===== src/rtl/simplecpu_pkg.sv =====
// simplecpu_pkg: opcode and state encodings plus instruction-word field positions.
// The JMPZ states exist only when CTRL_JMPZ_EN is defined.
package simplecpu_pkg;

    typedef enum logic [3:0] {
        OP_LOAD  = 4'h0,
        OP_STORE = 4'h1,
        OP_ADD   = 4'h2,
        OP_LOADC = 4'h3,
        OP_SUB   = 4'h4,
        OP_JMPZ  = 4'h5,
        OP_LOADN = 4'h6
    } opcode_t;

    typedef enum logic [3:0] {
        S_INIT,
        S_FETCH,
        S_DECODE,
        S_LOAD,
        S_STORE,
        S_ADD,
        S_SUB,
        S_LOADC,
        S_LOADN,
`ifdef CTRL_JMPZ_EN
        S_JMPZ,
        S_JMPZ_JMP,
`endif
        S_HALT
    } state_t;

    localparam int OP_MSB = 15;
    localparam int OP_LSB = 12;
    localparam int RA_MSB = 11;
    localparam int RA_LSB = 8;
    localparam int RB_MSB = 7;
    localparam int RB_LSB = 4;
    localparam int RC_MSB = 3;
    localparam int RC_LSB = 0;
    localparam int D_MSB  = 7;
    localparam int D_LSB  = 0;

endpackage


===== src/rtl/control_unit_pc_reg.sv =====
// pc_reg: program counter with clear, increment and relative (offset) load.
module pc_reg #(
    parameter int PC_W = 16
) (
    input  logic            clk,
    input  logic            rst_n,
    input  logic            clr_i,
    input  logic            inc_i,
    input  logic            ld_i,
    input  logic [PC_W-1:0] off_i,
    output logic [PC_W-1:0] pc_o
);
    logic [PC_W-1:0] pc_q, pc_d;

    always_comb pc_d = clr_i ? '0 : ld_i ? pc_q + off_i : inc_i ? pc_q + PC_W'(1) : pc_q;

    always_ff @(posedge clk or negedge rst_n)
        if (!rst_n) pc_q <= '0;
        else        pc_q <= pc_d;

    assign pc_o = pc_q;
endmodule


===== src/rtl/control_unit.sv =====
// control_unit: multi-cycle FETCH/DECODE/execute sequencer for the simple CPU datapath.
// Define CTRL_JMPZ_EN to enable the conditional relative jump (opcode 0101); otherwise it halts.
module control_unit
    import simplecpu_pkg::*;
#(
    parameter int PC_W  = 16,
    parameter int DM_AW = 8
) (
    input  logic             clk,
    input  logic             rst,
    input  logic             en,
    output logic [PC_W-1:0]  I_addr,
    output logic             I_rd,
    input  logic [15:0]      I_data,
    output logic [DM_AW-1:0] D_addr,
    output logic             D_rd,
    output logic             D_wr,
    output logic             RF_s,
    output logic             RF_W_wr,
    output logic             RF_Rp_rd,
    output logic             RF_Rq_rd,
    output logic             alu_s0,
    output logic             RF_cons,
    output logic             RF_ext,
    output logic [3:0]       RF_W_addr,
    output logic [3:0]       RF_Rp_addr,
    output logic [3:0]       RF_Rq_addr,
    output logic [7:0]       Val_cons,
    input  logic             RF_Rp_zero,
    output logic             halted
);
    state_t          state_q, state_d;
    logic [15:0]     ir_q, ir_d;
    logic [3:0]      ra, rb, rc;
    logic [7:0]      d8;
    logic [PC_W-1:0] pc, pc_off;
    logic            pc_ld;

    assign ra = ir_q[RA_MSB:RA_LSB];
    assign rb = ir_q[RB_MSB:RB_LSB];
    assign rc = ir_q[RC_MSB:RC_LSB];
    assign d8 = ir_q[D_MSB:D_LSB];

    // PC already points past the JMPZ, hence the -1 to make the offset instruction-relative
    assign pc_off = {{(PC_W-8){d8[7]}}, d8} - PC_W'(1);

`ifdef CTRL_JMPZ_EN
    assign pc_ld = en && state_q == S_JMPZ_JMP;
`else
    logic unused_zero;
    assign unused_zero = RF_Rp_zero;
    assign pc_ld = 1'b0;
`endif

    pc_reg #(.PC_W(PC_W)) u_pc (
        .clk   (clk),
        .rst_n (rst),
        .clr_i (en && state_q == S_INIT),
        .inc_i (en && state_q == S_FETCH),
        .ld_i  (pc_ld),
        .off_i (pc_off),
        .pc_o  (pc)
    );

    always_comb begin
        state_d = state_q;
        ir_d    = ir_q;
        case (state_q)
            S_INIT: begin
                state_d = S_FETCH;
                ir_d    = '0;
            end
            S_FETCH: begin
                state_d = S_DECODE;
                ir_d    = I_data;
            end
            S_DECODE:
                case (ir_q[OP_MSB:OP_LSB])
                    OP_LOAD:  state_d = S_LOAD;
                    OP_STORE: state_d = S_STORE;
                    OP_ADD:   state_d = S_ADD;
                    OP_LOADC: state_d = S_LOADC;
                    OP_SUB:   state_d = S_SUB;
`ifdef CTRL_JMPZ_EN
                    OP_JMPZ:  state_d = S_JMPZ;
`endif
                    OP_LOADN: state_d = S_LOADN;
                    default:  state_d = S_HALT;
                endcase
`ifdef CTRL_JMPZ_EN
            S_JMPZ:   state_d = RF_Rp_zero ? S_JMPZ_JMP : S_FETCH;
`endif
            S_HALT:   state_d = S_HALT;
            default:  state_d = S_FETCH;
        endcase
        if (!en) begin
            state_d = state_q;
            ir_d    = ir_q;
        end
    end

    always_ff @(posedge clk or negedge rst)
        if (!rst) begin
            state_q <= S_INIT;
            ir_q    <= '0;
        end else begin
            state_q <= state_d;
            ir_q    <= ir_d;
        end

    always_comb begin
        I_rd       = 1'b0;
        D_addr     = '0;
        D_rd       = 1'b0;
        D_wr       = 1'b0;
        RF_s       = 1'b0;
        RF_W_wr    = 1'b0;
        RF_Rp_rd   = 1'b0;
        RF_Rq_rd   = 1'b0;
        alu_s0     = 1'b0;
        RF_cons    = 1'b0;
        RF_ext     = 1'b0;
        RF_W_addr  = '0;
        RF_Rp_addr = '0;
        RF_Rq_addr = '0;
        Val_cons   = '0;
        case (state_q)
            S_FETCH: I_rd = 1'b1;
            S_LOAD: begin
                D_addr    = DM_AW'(d8);
                D_rd      = 1'b1;
                RF_s      = 1'b1;
                RF_W_addr = ra;
                RF_W_wr   = 1'b1;
            end
            S_STORE: begin
                D_addr     = DM_AW'(d8);
                D_wr       = 1'b1;
                RF_Rp_addr = ra;
                RF_Rp_rd   = 1'b1;
            end
            S_ADD, S_SUB: begin
                RF_W_addr  = ra;
                RF_W_wr    = 1'b1;
                RF_Rp_addr = rb;
                RF_Rp_rd   = 1'b1;
                RF_Rq_addr = rc;
                RF_Rq_rd   = 1'b1;
                alu_s0     = state_q == S_SUB;
            end
            S_LOADC, S_LOADN: begin
                RF_cons   = 1'b1;
                RF_ext    = state_q == S_LOADN;
                Val_cons  = d8;
                RF_W_addr = ra;
                RF_W_wr   = 1'b1;
            end
`ifdef CTRL_JMPZ_EN
            S_JMPZ: begin
                RF_Rp_addr = ra;
                RF_Rp_rd   = 1'b1;
            end
`endif
            default: ;
        endcase
        // a stall suppresses every strobe so nothing is written twice
        if (!en) begin
            I_rd     = 1'b0;
            D_rd     = 1'b0;
            D_wr     = 1'b0;
            RF_W_wr  = 1'b0;
            RF_Rp_rd = 1'b0;
            RF_Rq_rd = 1'b0;
        end
    end

    assign I_addr = pc;
    assign halted = state_q == S_HALT;
endmodule


===== config.mk =====
export PLATFORM = ihp-sg13g2
export DESIGN_NAME = control_unit
export DESIGN_NICKNAME = d
export VERILOG_FILES = /design/src/rtl/simplecpu_pkg.sv /design/src/rtl/control_unit_pc_reg.sv /design/src/rtl/control_unit.sv
export SDC_FILE = /design/constraint.sdc
export NUM_CORES = 1
export LEC_CHECK = 0
export BUFFER_PORTS_ARGS = -buffer_cell sg13g2_buf_2
export CORE_UTILIZATION = 51
export DETAILED_ROUTE_END_ITERATION = 16
export PLACE_DENSITY = 0.76
export SETUP_SLACK_MARGIN = 0.3
export SLEW_MARGIN = 20
export SYNTH_ARGS = -nofsm -noshare
export SYNTH_HDL_FRONTEND = slang
export SYNTH_HIERARCHICAL = 1
export SYNTH_SLANG_ARGS = --single-unit

===== constraint.sdc =====
create_clock -name clk -period 2.4 [get_ports clk]
set_input_delay 0.24 -clock clk [delete_from_list [all_inputs] [get_ports clk]]
set_output_delay 0.24 -clock clk [all_outputs]
set_load 0.02 [all_outputs]

==> results of run 1 <==
## state kept, by name, summed over array words and instances (netlist names)
register   count
state_q        4
ir_q          16
u_pc/pc_o     16
## final cells by class
class / instances / share of cell area
multi-input cells: 331 / 0.506
tie cells: 1 / 0.00111
inverters: 33 / 0.0294
clock buffers: 12 / 0.0233
clock inverters: 4 / 0.00333
repair buffers: 132 / 0.167
flip-flops and latches: 36 / 0.271
## per-stage QoR
| step | cell area [µm²] | hold WS (ns) | utilization |
|---|---|---|---|
| 6_report | 6540 | 0.176 | 0.618 |
| 5_1_grt | 6540 | 0.155 | 0.618 |
| 4_1_cts | 6350 | 0.167 | 0.600 |
| 3_5_place_dp | 6120 | 0.290 | 0.579 |
| 3_3_place_gp | 6120 | 0.286 | 0.579 |
| 2_1_floorplan | 5530 | 0.271 | - |
## worst paths after layout
| kind | cells past startpoint | endpoint |
|---|---|---|
| min in group clk | 3 | ir_q[11] |
| hold reg to reg | 2 | ir_q[11] |
| setup / recovery | 15 | u_pc/pc_o[15] |
| hold / removal | 1 | ir_q[2] |
| setup reg to reg | 15 | u_pc/pc_o[15] |
| max in group asynchronous | 3 | u_pc/pc_o[9] |
## cell families (layout without fill, tap and decap cells)
logic type,after synthesis,after routing,synth area share
AND/OR/NAND/NOR,202,202,0.327
buffers and inverters,50,181,0.0872
XOR/XNOR,28,28,0.0737
flip-flops,36,36,0.320
other,1,1,0.00132
AO/OA/AOI/OAI,100,100,0.187
multiplexers,1,1,0.00329
## timing repair
item,4_1_cts,5_1_grt
setup endpoints to repair,2,4
setup buffers,7,22
resized for setup,1,5
pin swaps,2,14
## power breakdown
part           switching, W  internal (W)
sequential         0.000236       0.00122
combinational       0.00123      0.000944
clock              0.000152      0.000156
## placed cells by master (no fill, tap or decap), types with 7 or more instances in the layout
cell,Yosys,final
a21oi_1,14,12
a21oi_2,5,7
a221oi_1,8,8
a22oi_1,16,16
and2_1,22,22
buf_1,8,62
buf_2,2,73
buf_4,2,9
dfrbpq_1,36,32
inv_1,32,36
nand2_1,41,40
nand2b_1,11,10
nand3_1,17,17
nand4_1,9,9
nor2_1,46,43
nor2b_1,16,16
o21ai_1,50,50
xnor2_1,11,11
xor2_1,17,17
## per-layer routing
layer | vias up | GRT usage | share of wire
Metal2 | 1516 | 0.207 | 0.49
Metal3 | 113 | 0.135 | 0.46
Metal1 | 1711 | - | -
Metal4 | 0 | 0.00217 | 0.048
Metal5 | - | 0 | 0
## worst max-delay path, cell delays in order, from the launching register on
cell and delay (ns):
dfrbpq_2 0.21, nor4_2 0.16, nor2b_2 0.16, buf_1 0.09, xor2_1 0.14, nor2_2 0.06
nor3_2 0.09, nand4_1 0.13, a21o_1 0.16, a21oi_2 0.06, or3_2 0.12, o21ai_1 0.09
a21oi_2 0.09, nor3_2 0.06, a221oi_1 0.17, nand4_1 0.15
==> impl_metrics.ini, run 1 <==
[run_status]
status = completed

[logic_synthesis]
syn_inst = 418
yosysWarnings = 4
synth.avg_cell_area_um2 = 13.2
syn_nets = 438
synthFlopType = dfrbpq_1
synth_area_leader_cell = dfrbpq_1
netlist_area_um2 = 5510
synth_common_cells = o21ai_1, nor2_1, nand2_1, dfrbpq_1, inv_1
ys_seq_area_frac = 0.320
synth_cell_types = 40
yosys.area.top_type_share = 0.320
synth_area_leaders = dfrbpq_1, o21ai_1, nor2_1
ys_ff_latch = 36
synth_most_common_cell = o21ai_1

[floorplanning]
rows = 27
fp.coreArea_um2 = 10600
die_h_um = 139
ios = 75
n_tap_cell = 0
fp.dieW_um = 139
dieArea_um2 = 19300
start_util = 0.521

[setup_path]
cp-end-kind = flop
critical_path_class = flop to flop
cp_max_fo = 4
start_kind = flop
timing.rr.start = ir_q[2]
cp-startpoint = ir_q[2]
cp.arrival_ns = 2.16
r2r_setup_slack_ns = 0.33
worst_ep_required_time_ns = 2.49

[power]
powerDensity_nw_per_um2 = 602
max-vdd-ir-drop_mv = 5.25
finalPower_w = 0.00394
p_leak_nw = 284

[drt]
viasPerCell = 6.08
drt-total-wl_um = 11900
drtPass1Iterations = 4
wl_metal4_um = 570
vias = 3340
wl_per_cell_um = 21.8
drc = 0
antenna_left = 0
metal3_length_um = 5530
drt_iter0_markers = 261
wl_metal2_um = 5840

[sta]
drv_fanout = 0
hold_viol = 0
setup_tns_ns = 0
fin_crit_ns = 2.07
fin_skew_ns = 0.00715
fmax_ghz = 0.483
rsz0062_at_grt = true
slew_headroom = 0.867
finalCritPeriodShare = 0.862
worstMarginPinSlew_ns = 0.334
finalSetupViolations = 0
fin_ws_ns = 0.331
finalMaxSlewViolations = 0

[cts]
cts_tree = built
cts_sinks = 36
cts_buffer_depth = 2
htreeDepth = 3
root_buffer = buf_4
cts_buffers = 9
clkTransAtPathRegs_ns = 0.04
hold_buffers = 0
insertion_delay_ns = 0.23

[cells_and_area]
nets = 564
syn2layout_area_growth_pct = 18.7
fin_cells = 549
seq_area_um2 = 1770
fillers = 586
layout-drive-gt1-share = 0.213
multiInputGateArea_um2 = 3310
antenna_cells = 0

[place]
pre_cts_ws_ns = 0.174
numPortBuffers = 73
gp_congestion = 0.585
hpwl_um = 8930
dp.cells = 504

[grt]
antenna_found_initial = 0
grt_pass1_vias = 3133
grt_overflow = 0
grt_pass1_wl_um = 18900
grt_max_degree = 45
grtUsageTotal = 0.0839

[run]
cap_violations = 0

[worst_hold_path]
hold_class = primary input to async pin
(Power assumes the default switching activity.)
==> run 2: changes to the inputs <==
CORE_UTILIZATION = 37   (was 51)
PLACE_DENSITY = 0.58   (was 0.76)
==> run 2 against run 1 <==
- sequential share of layout area up 0.41 points
- worst hold slack better by 0.0012 ns
- sequential power about the same
- clock power down 4%
==> impl_metrics.ini, run 2 (same netlist as run 1, synthesis figures left out) <==
[cells_and_area]
nets = 554
antenna_cells = 0
layout_common_cells = buf_2, o21ai_1, buf_1, nor2_1, nand2_1
syn2layout_area_growth_pct = 16.9
final_common_cell = buf_2
layout-drive-gt1-share = 0.216
fin_cells = 537

[floorplanning]
ios = 75
die_h_um = 157
rows = 31
dieArea_um2 = 24700
start_util = 0.387
fp.coreArea_um2 = 14200
n_tap_cell = 0
fp.dieW_um = 157

[drt]
routed.top_layer = Metal4
wl_metal4_um = 299
drtPass1Iterations = 4
vias = 3172
drt-total-wl_um = 12400
drc = 0
wl_per_cell_um = 23.1
wl_metal2_um = 6830
viasPerCell = 5.91
antenna_left = 0
drt_iter0_markers = 145
metal3_length_um = 5270

[setup_path]
cp-end-kind = flop
endpoint = u_pc/pc_o[15]
cp.arrival_ns = 2.18
reg2reg_to = u_pc/pc_o[15]
reg2reg_depth = 13
cp-startpoint = ir_q[2]
start_kind = flop
cp_max_fo = 7
r2r_setup_slack_ns = 0.32
worst_ep_required_time_ns = 2.50
critical_path_class = flop to flop
timing.rr.start = ir_q[2]

[sta]
finalCritPeriodShare = 0.868
rsz0062_at_grt = true
finalSetupViolations = 0
fin_skew_ns = 0.0106
hold_viol = 0
finalMaxSlewViolations = 0
worstMarginPinSlew_ns = 0.340
fin_crit_ns = 2.08
drv_fanout = 0
fmax_ghz = 0.480
slew_headroom = 0.864
setup_tns_ns = 0
holdWs_ns = 0.177

[cts]
clkTransAtPathRegs_ns = 0.05
cts_buffer_depth = 2
cts_buffers = 9
hold_buffers = 0
htreeDepth = 3
insertion_delay_ns = 0.24
root_buffer = buf_4
cts_tree = built
cts_sinks = 36

[power]
p_int_w = 0.00228
switching_share = 0.411
p_leak_nw = 511
max-vdd-ir-drop_mv = 8.71
p_clk_frac = 0.077
p_sw_w = 0.00159
pwr-share-comb = 0.548
powerDensity_nw_per_um2 = 600
share_seq_of_total_power = 0.375

[run]
cap_violations = 0

[place]
hpwl_um = 9320
numPortBuffers = 73
dp.cells = 503
gp_congestion = 0.472

[worst_hold_path]
hold_class = primary input to flop
hold_start = I_data[14]

[grt]
grt_pass1_wl_um = 19700
grt_pass1_vias = 3109
grtUsageTotal = 0.0688
antenna_found_initial = 0
grt_overflow = 0
grt_max_degree = 45

[run_status]
status = completed
## run 2: changes by cell type in the layout (fill, tap and decap cells not counted), sizes merged
| cell | before | now |
|---|---|---|
| buf | 144 | 132 |
## run 2: worst min path at each step
stage	to	cells past startpoint
2_1_floorplan	ir_q[10]	2
6_report	ir_q[14]	3
3_5_place_dp	ir_q[11]	2
5_1_grt	ir_q[14]	3
4_1_cts	ir_q[13]	3
3_3_place_gp	ir_q[10]	2
## run 2: final cells by class
| type | count | area [µm²] |
|---|---|---|
| clock buffer | 10 | 138 |
| clock inverter | 4 | 21.8 |
| fill | 910 | 7790 |
| inverter | 33 | 192 |
| multi-input combinational | 331 | 3290 |
| sequential | 36 | 1770 |
| tie | 1 | 7.26 |
| timing repair buffer | 122 | 1020 |
## run 2: power groups by stage
stage	Combinational [W]	Sequential, W	Clock (W)
2_1_floorplan	0.00153	0.00148	0
3_3_place_gp	0.00196	0.00147	0
3_5_place_dp	0.00199	0.00148	0
4_1_cts	0.00205	0.00146	0.000306
5_1_grt	0.00237	0.00149	0.000330
6_report	0.00212	0.00145	0.000296
## run 2: critical path: stages (launching register included)
cell      delay (ns)
dfrbpq_2        0.23
nor3_1          0.16
xor2_1          0.20
o21ai_1         0.10
a221oi_1        0.22
nand4_1         0.14
a21o_1          0.16
a21oi_2         0.06
or3_2           0.13
o21ai_1         0.10
a21oi_2         0.09
nor3_2          0.07
a221oi_1        0.17
nand4_1         0.13
## run 2: metal layers
layer	vias up	global-route usage
Metal5	-	0
Metal4	0	0
Metal3	55	0.107
Metal2	1431	0.175
Metal1	1686	-
## run 2: stage by stage
step | total power, W | instance area (µm²) | util | worst slack (ns)
floorplan | 0.00301 | 5530 | - | 0.0896
global placement | 0.00344 | 6120 | 0.430 | 0.183
detailed placement | 0.00347 | 6120 | 0.430 | 0.175
CTS | 0.00382 | 6350 | 0.446 | 0.294
global route | 0.00420 | 6440 | 0.453 | 0.105
finish | 0.00387 | 6440 | 0.453 | 0.316
## run 2: what timing repair did
action                     in CTS  in global routing
cloned                          0                  0
pin swaps                       2                 13
setup buffers                   8                 12
setup endpoints to repair       2                  3
gates resized for setup         2                  2
==> run 3: changes to the inputs <==
PLACE_DENSITY = 0.6   (was 0.58)
==> run 3 against run 2 <==
- wire length down 3.4%
- setup slack better by 0.0059 ns
- count of clock-buffer cells in the layout is 2 higher
- sequential power is essentially flat
- register-to-register slack is essentially flat
- fmax up 0.29%
- power increased by 0.80%
- sequential cell count is the same
- cell count is 1.5% higher
- critical path type unchanged
- largest cell class unchanged
- largest power group unchanged
==> impl_metrics.ini, run 3 (same netlist as run 1, synthesis figures left out) <==
[setup_path]
start_kind = flop
reg2reg_depth = 14
critical_path_class = flop to flop
crit_path_cell_trace = buf_1, nor3_2, xor2_1, o21ai_1, a221oi_1, nand4_1, a21o_1, a21oi_2, or3_2, o21ai_1, a21oi_2, nor3_2, a221oi_1, nand4_1
slowest_delay_ns = 0.22
worst_ep_required_time_ns = 2.49
cp_max_fo = 5
cp-end-kind = flop
cp.arrival_ns = 2.17
cp_slowest_cell = a221oi_1

[cells_and_area]
nets = 560
layout-drive-gt1-share = 0.215
fillers = 902
antenna_cells = 0
layout_common_cells = buf_2, buf_1, o21ai_1, nor2_1, nand2_1
final_common_cell = buf_2
syn2layout_area_growth_pct = 18.2

[floorplanning]
n_tap_cell = 0
die_h_um = 157
fp.coreArea_um2 = 14200
fp.dieW_um = 157
dieArea_um2 = 24700
rows = 31
start_util = 0.387
ios = 75

[grt]
grtUsageTotal = 0.0658
grt_pass1_vias = 3035
grt_overflow = 0
grt_max_degree = 45
grt_pass1_wl_um = 18800
antenna_found_initial = 0

[power]
max-vdd-ir-drop_mv = 6.57
p_leak_nw = 506
powerDensity_nw_per_um2 = 598

[sta]
fin_ws_ns = 0.322
slew_headroom = 0.851
drv_fanout = 0
worstMarginPinSlew_ns = 0.373
finalCritPeriodShare = 0.866
fin_skew_ns = 0.00747
finalMaxSlewViolations = 0
fin_crit_ns = 2.08
fmax_ghz = 0.481
setup_tns_ns = 0
hold_viol = 0
finalSetupViolations = 0
rsz0062_at_grt = true

[drt]
vias = 3168
drt-total-wl_um = 12000
wl_per_cell_um = 22.0
viasPerCell = 5.81
antenna_left = 0
drt_iter0_markers = 165
drtPass1Iterations = 4
drc = 0

[cts]
cts_sinks = 36
cts_tree = built
root_buffer = buf_4
insertion_delay_ns = 0.23
clkTransAtPathRegs_ns = 0.04
hold_buffers = 0
cts_buffer_depth = 2
cts_buffers = 9
htreeDepth = 3

[worst_hold_path]
whs_path_depth = 3
hold_class = primary input to flop

[place]
hpwl_um = 9060
gp_congestion = 0.560
pre_cts_ws_ns = 0.206
numPortBuffers = 73

[run]
cap_violations = 0

[run_status]
status = completed
[run 3: metrics by stage]
| step | instance area [µm²] | std cells | utilization | hold WS, ns | total power [W] |
|---|---|---|---|---|---|
| floorplan | 5530 | 418 | - | 0.271 | 0.00301 |
| global placement | 6120 | 503 | 0.430 | 0.295 | 0.00342 |
| detailed placement | 6120 | 503 | 0.430 | 0.300 | 0.00344 |
| CTS | 6340 | 524 | 0.445 | 0.167 | 0.00380 |
| global route | 6520 | 545 | 0.458 | 0.156 | 0.00420 |
| finish | 6520 | 545 | 0.458 | 0.180 | 0.00390 |
[run 3: what timing repair did]
action	in CTS	in global routing
setup endpoints to repair	2	4
setup buffers	5	21
pin swaps	2	18
gates resized for setup	2	4
hold endpoints to repair	0	0
[run 3: path summary, 6_finish.rpt]
kind / start / endpoint / slack, ns
worst max-delay path: ir_q[2] / u_pc/pc_o[15] / 0.32
worst min-delay path: I_data[8] / ir_q[8] / 0.18
worst max register to register: ir_q[2] / u_pc/pc_o[15] / 0.32
worst min register to register: ir_q[10] / ir_q[10] / 0.31
max in group asynchronous: rst / ir_q[11] / 1.69
min in group asynchronous: rst / u_pc/pc_o[13] / 0.23
[run 3: worst max-delay path, delay by kind of cell (launching register included)]
kind,cells,cell delay [ns]
AOI/OAI and AO/OA,7,0.91
and+or+nand+nor,5,0.58
xor gates and xnor gates,1,0.19
DFF,1,0.20
buffers and inverters,1,0.08
[run 3: cell type report]
cell class	instances	area, µm²	area share
repair buffers	128	1060	0.163
flip-flops and latches	36	1770	0.272
clock inverters	4	21.8	0.00334
multi-input cells	331	3310	0.508
inverters	33	192	0.0295
tie cells	1	7.26	0.00111
clock buffers	12	152	0.0234
[run 3: power by group]
group / switching [W] / internal (W)
sequential: 0.000223 / 0.00121
combinational: 0.00120 / 0.000941
clock: 0.000157 / 0.000157
[run 3: metal layers]
metal | vias to the layer above | track usage | share of wire | wire (µm)
Metal5 | - | 0 | 0 | 0
Metal2 | 1414 | 0.166 | 0.54 | 6500
Metal1 | 1701 | - | - | -
Metal4 | 0 | 0 | 0.020 | 234
Metal3 | 53 | 0.104 | 0.44 | 5250
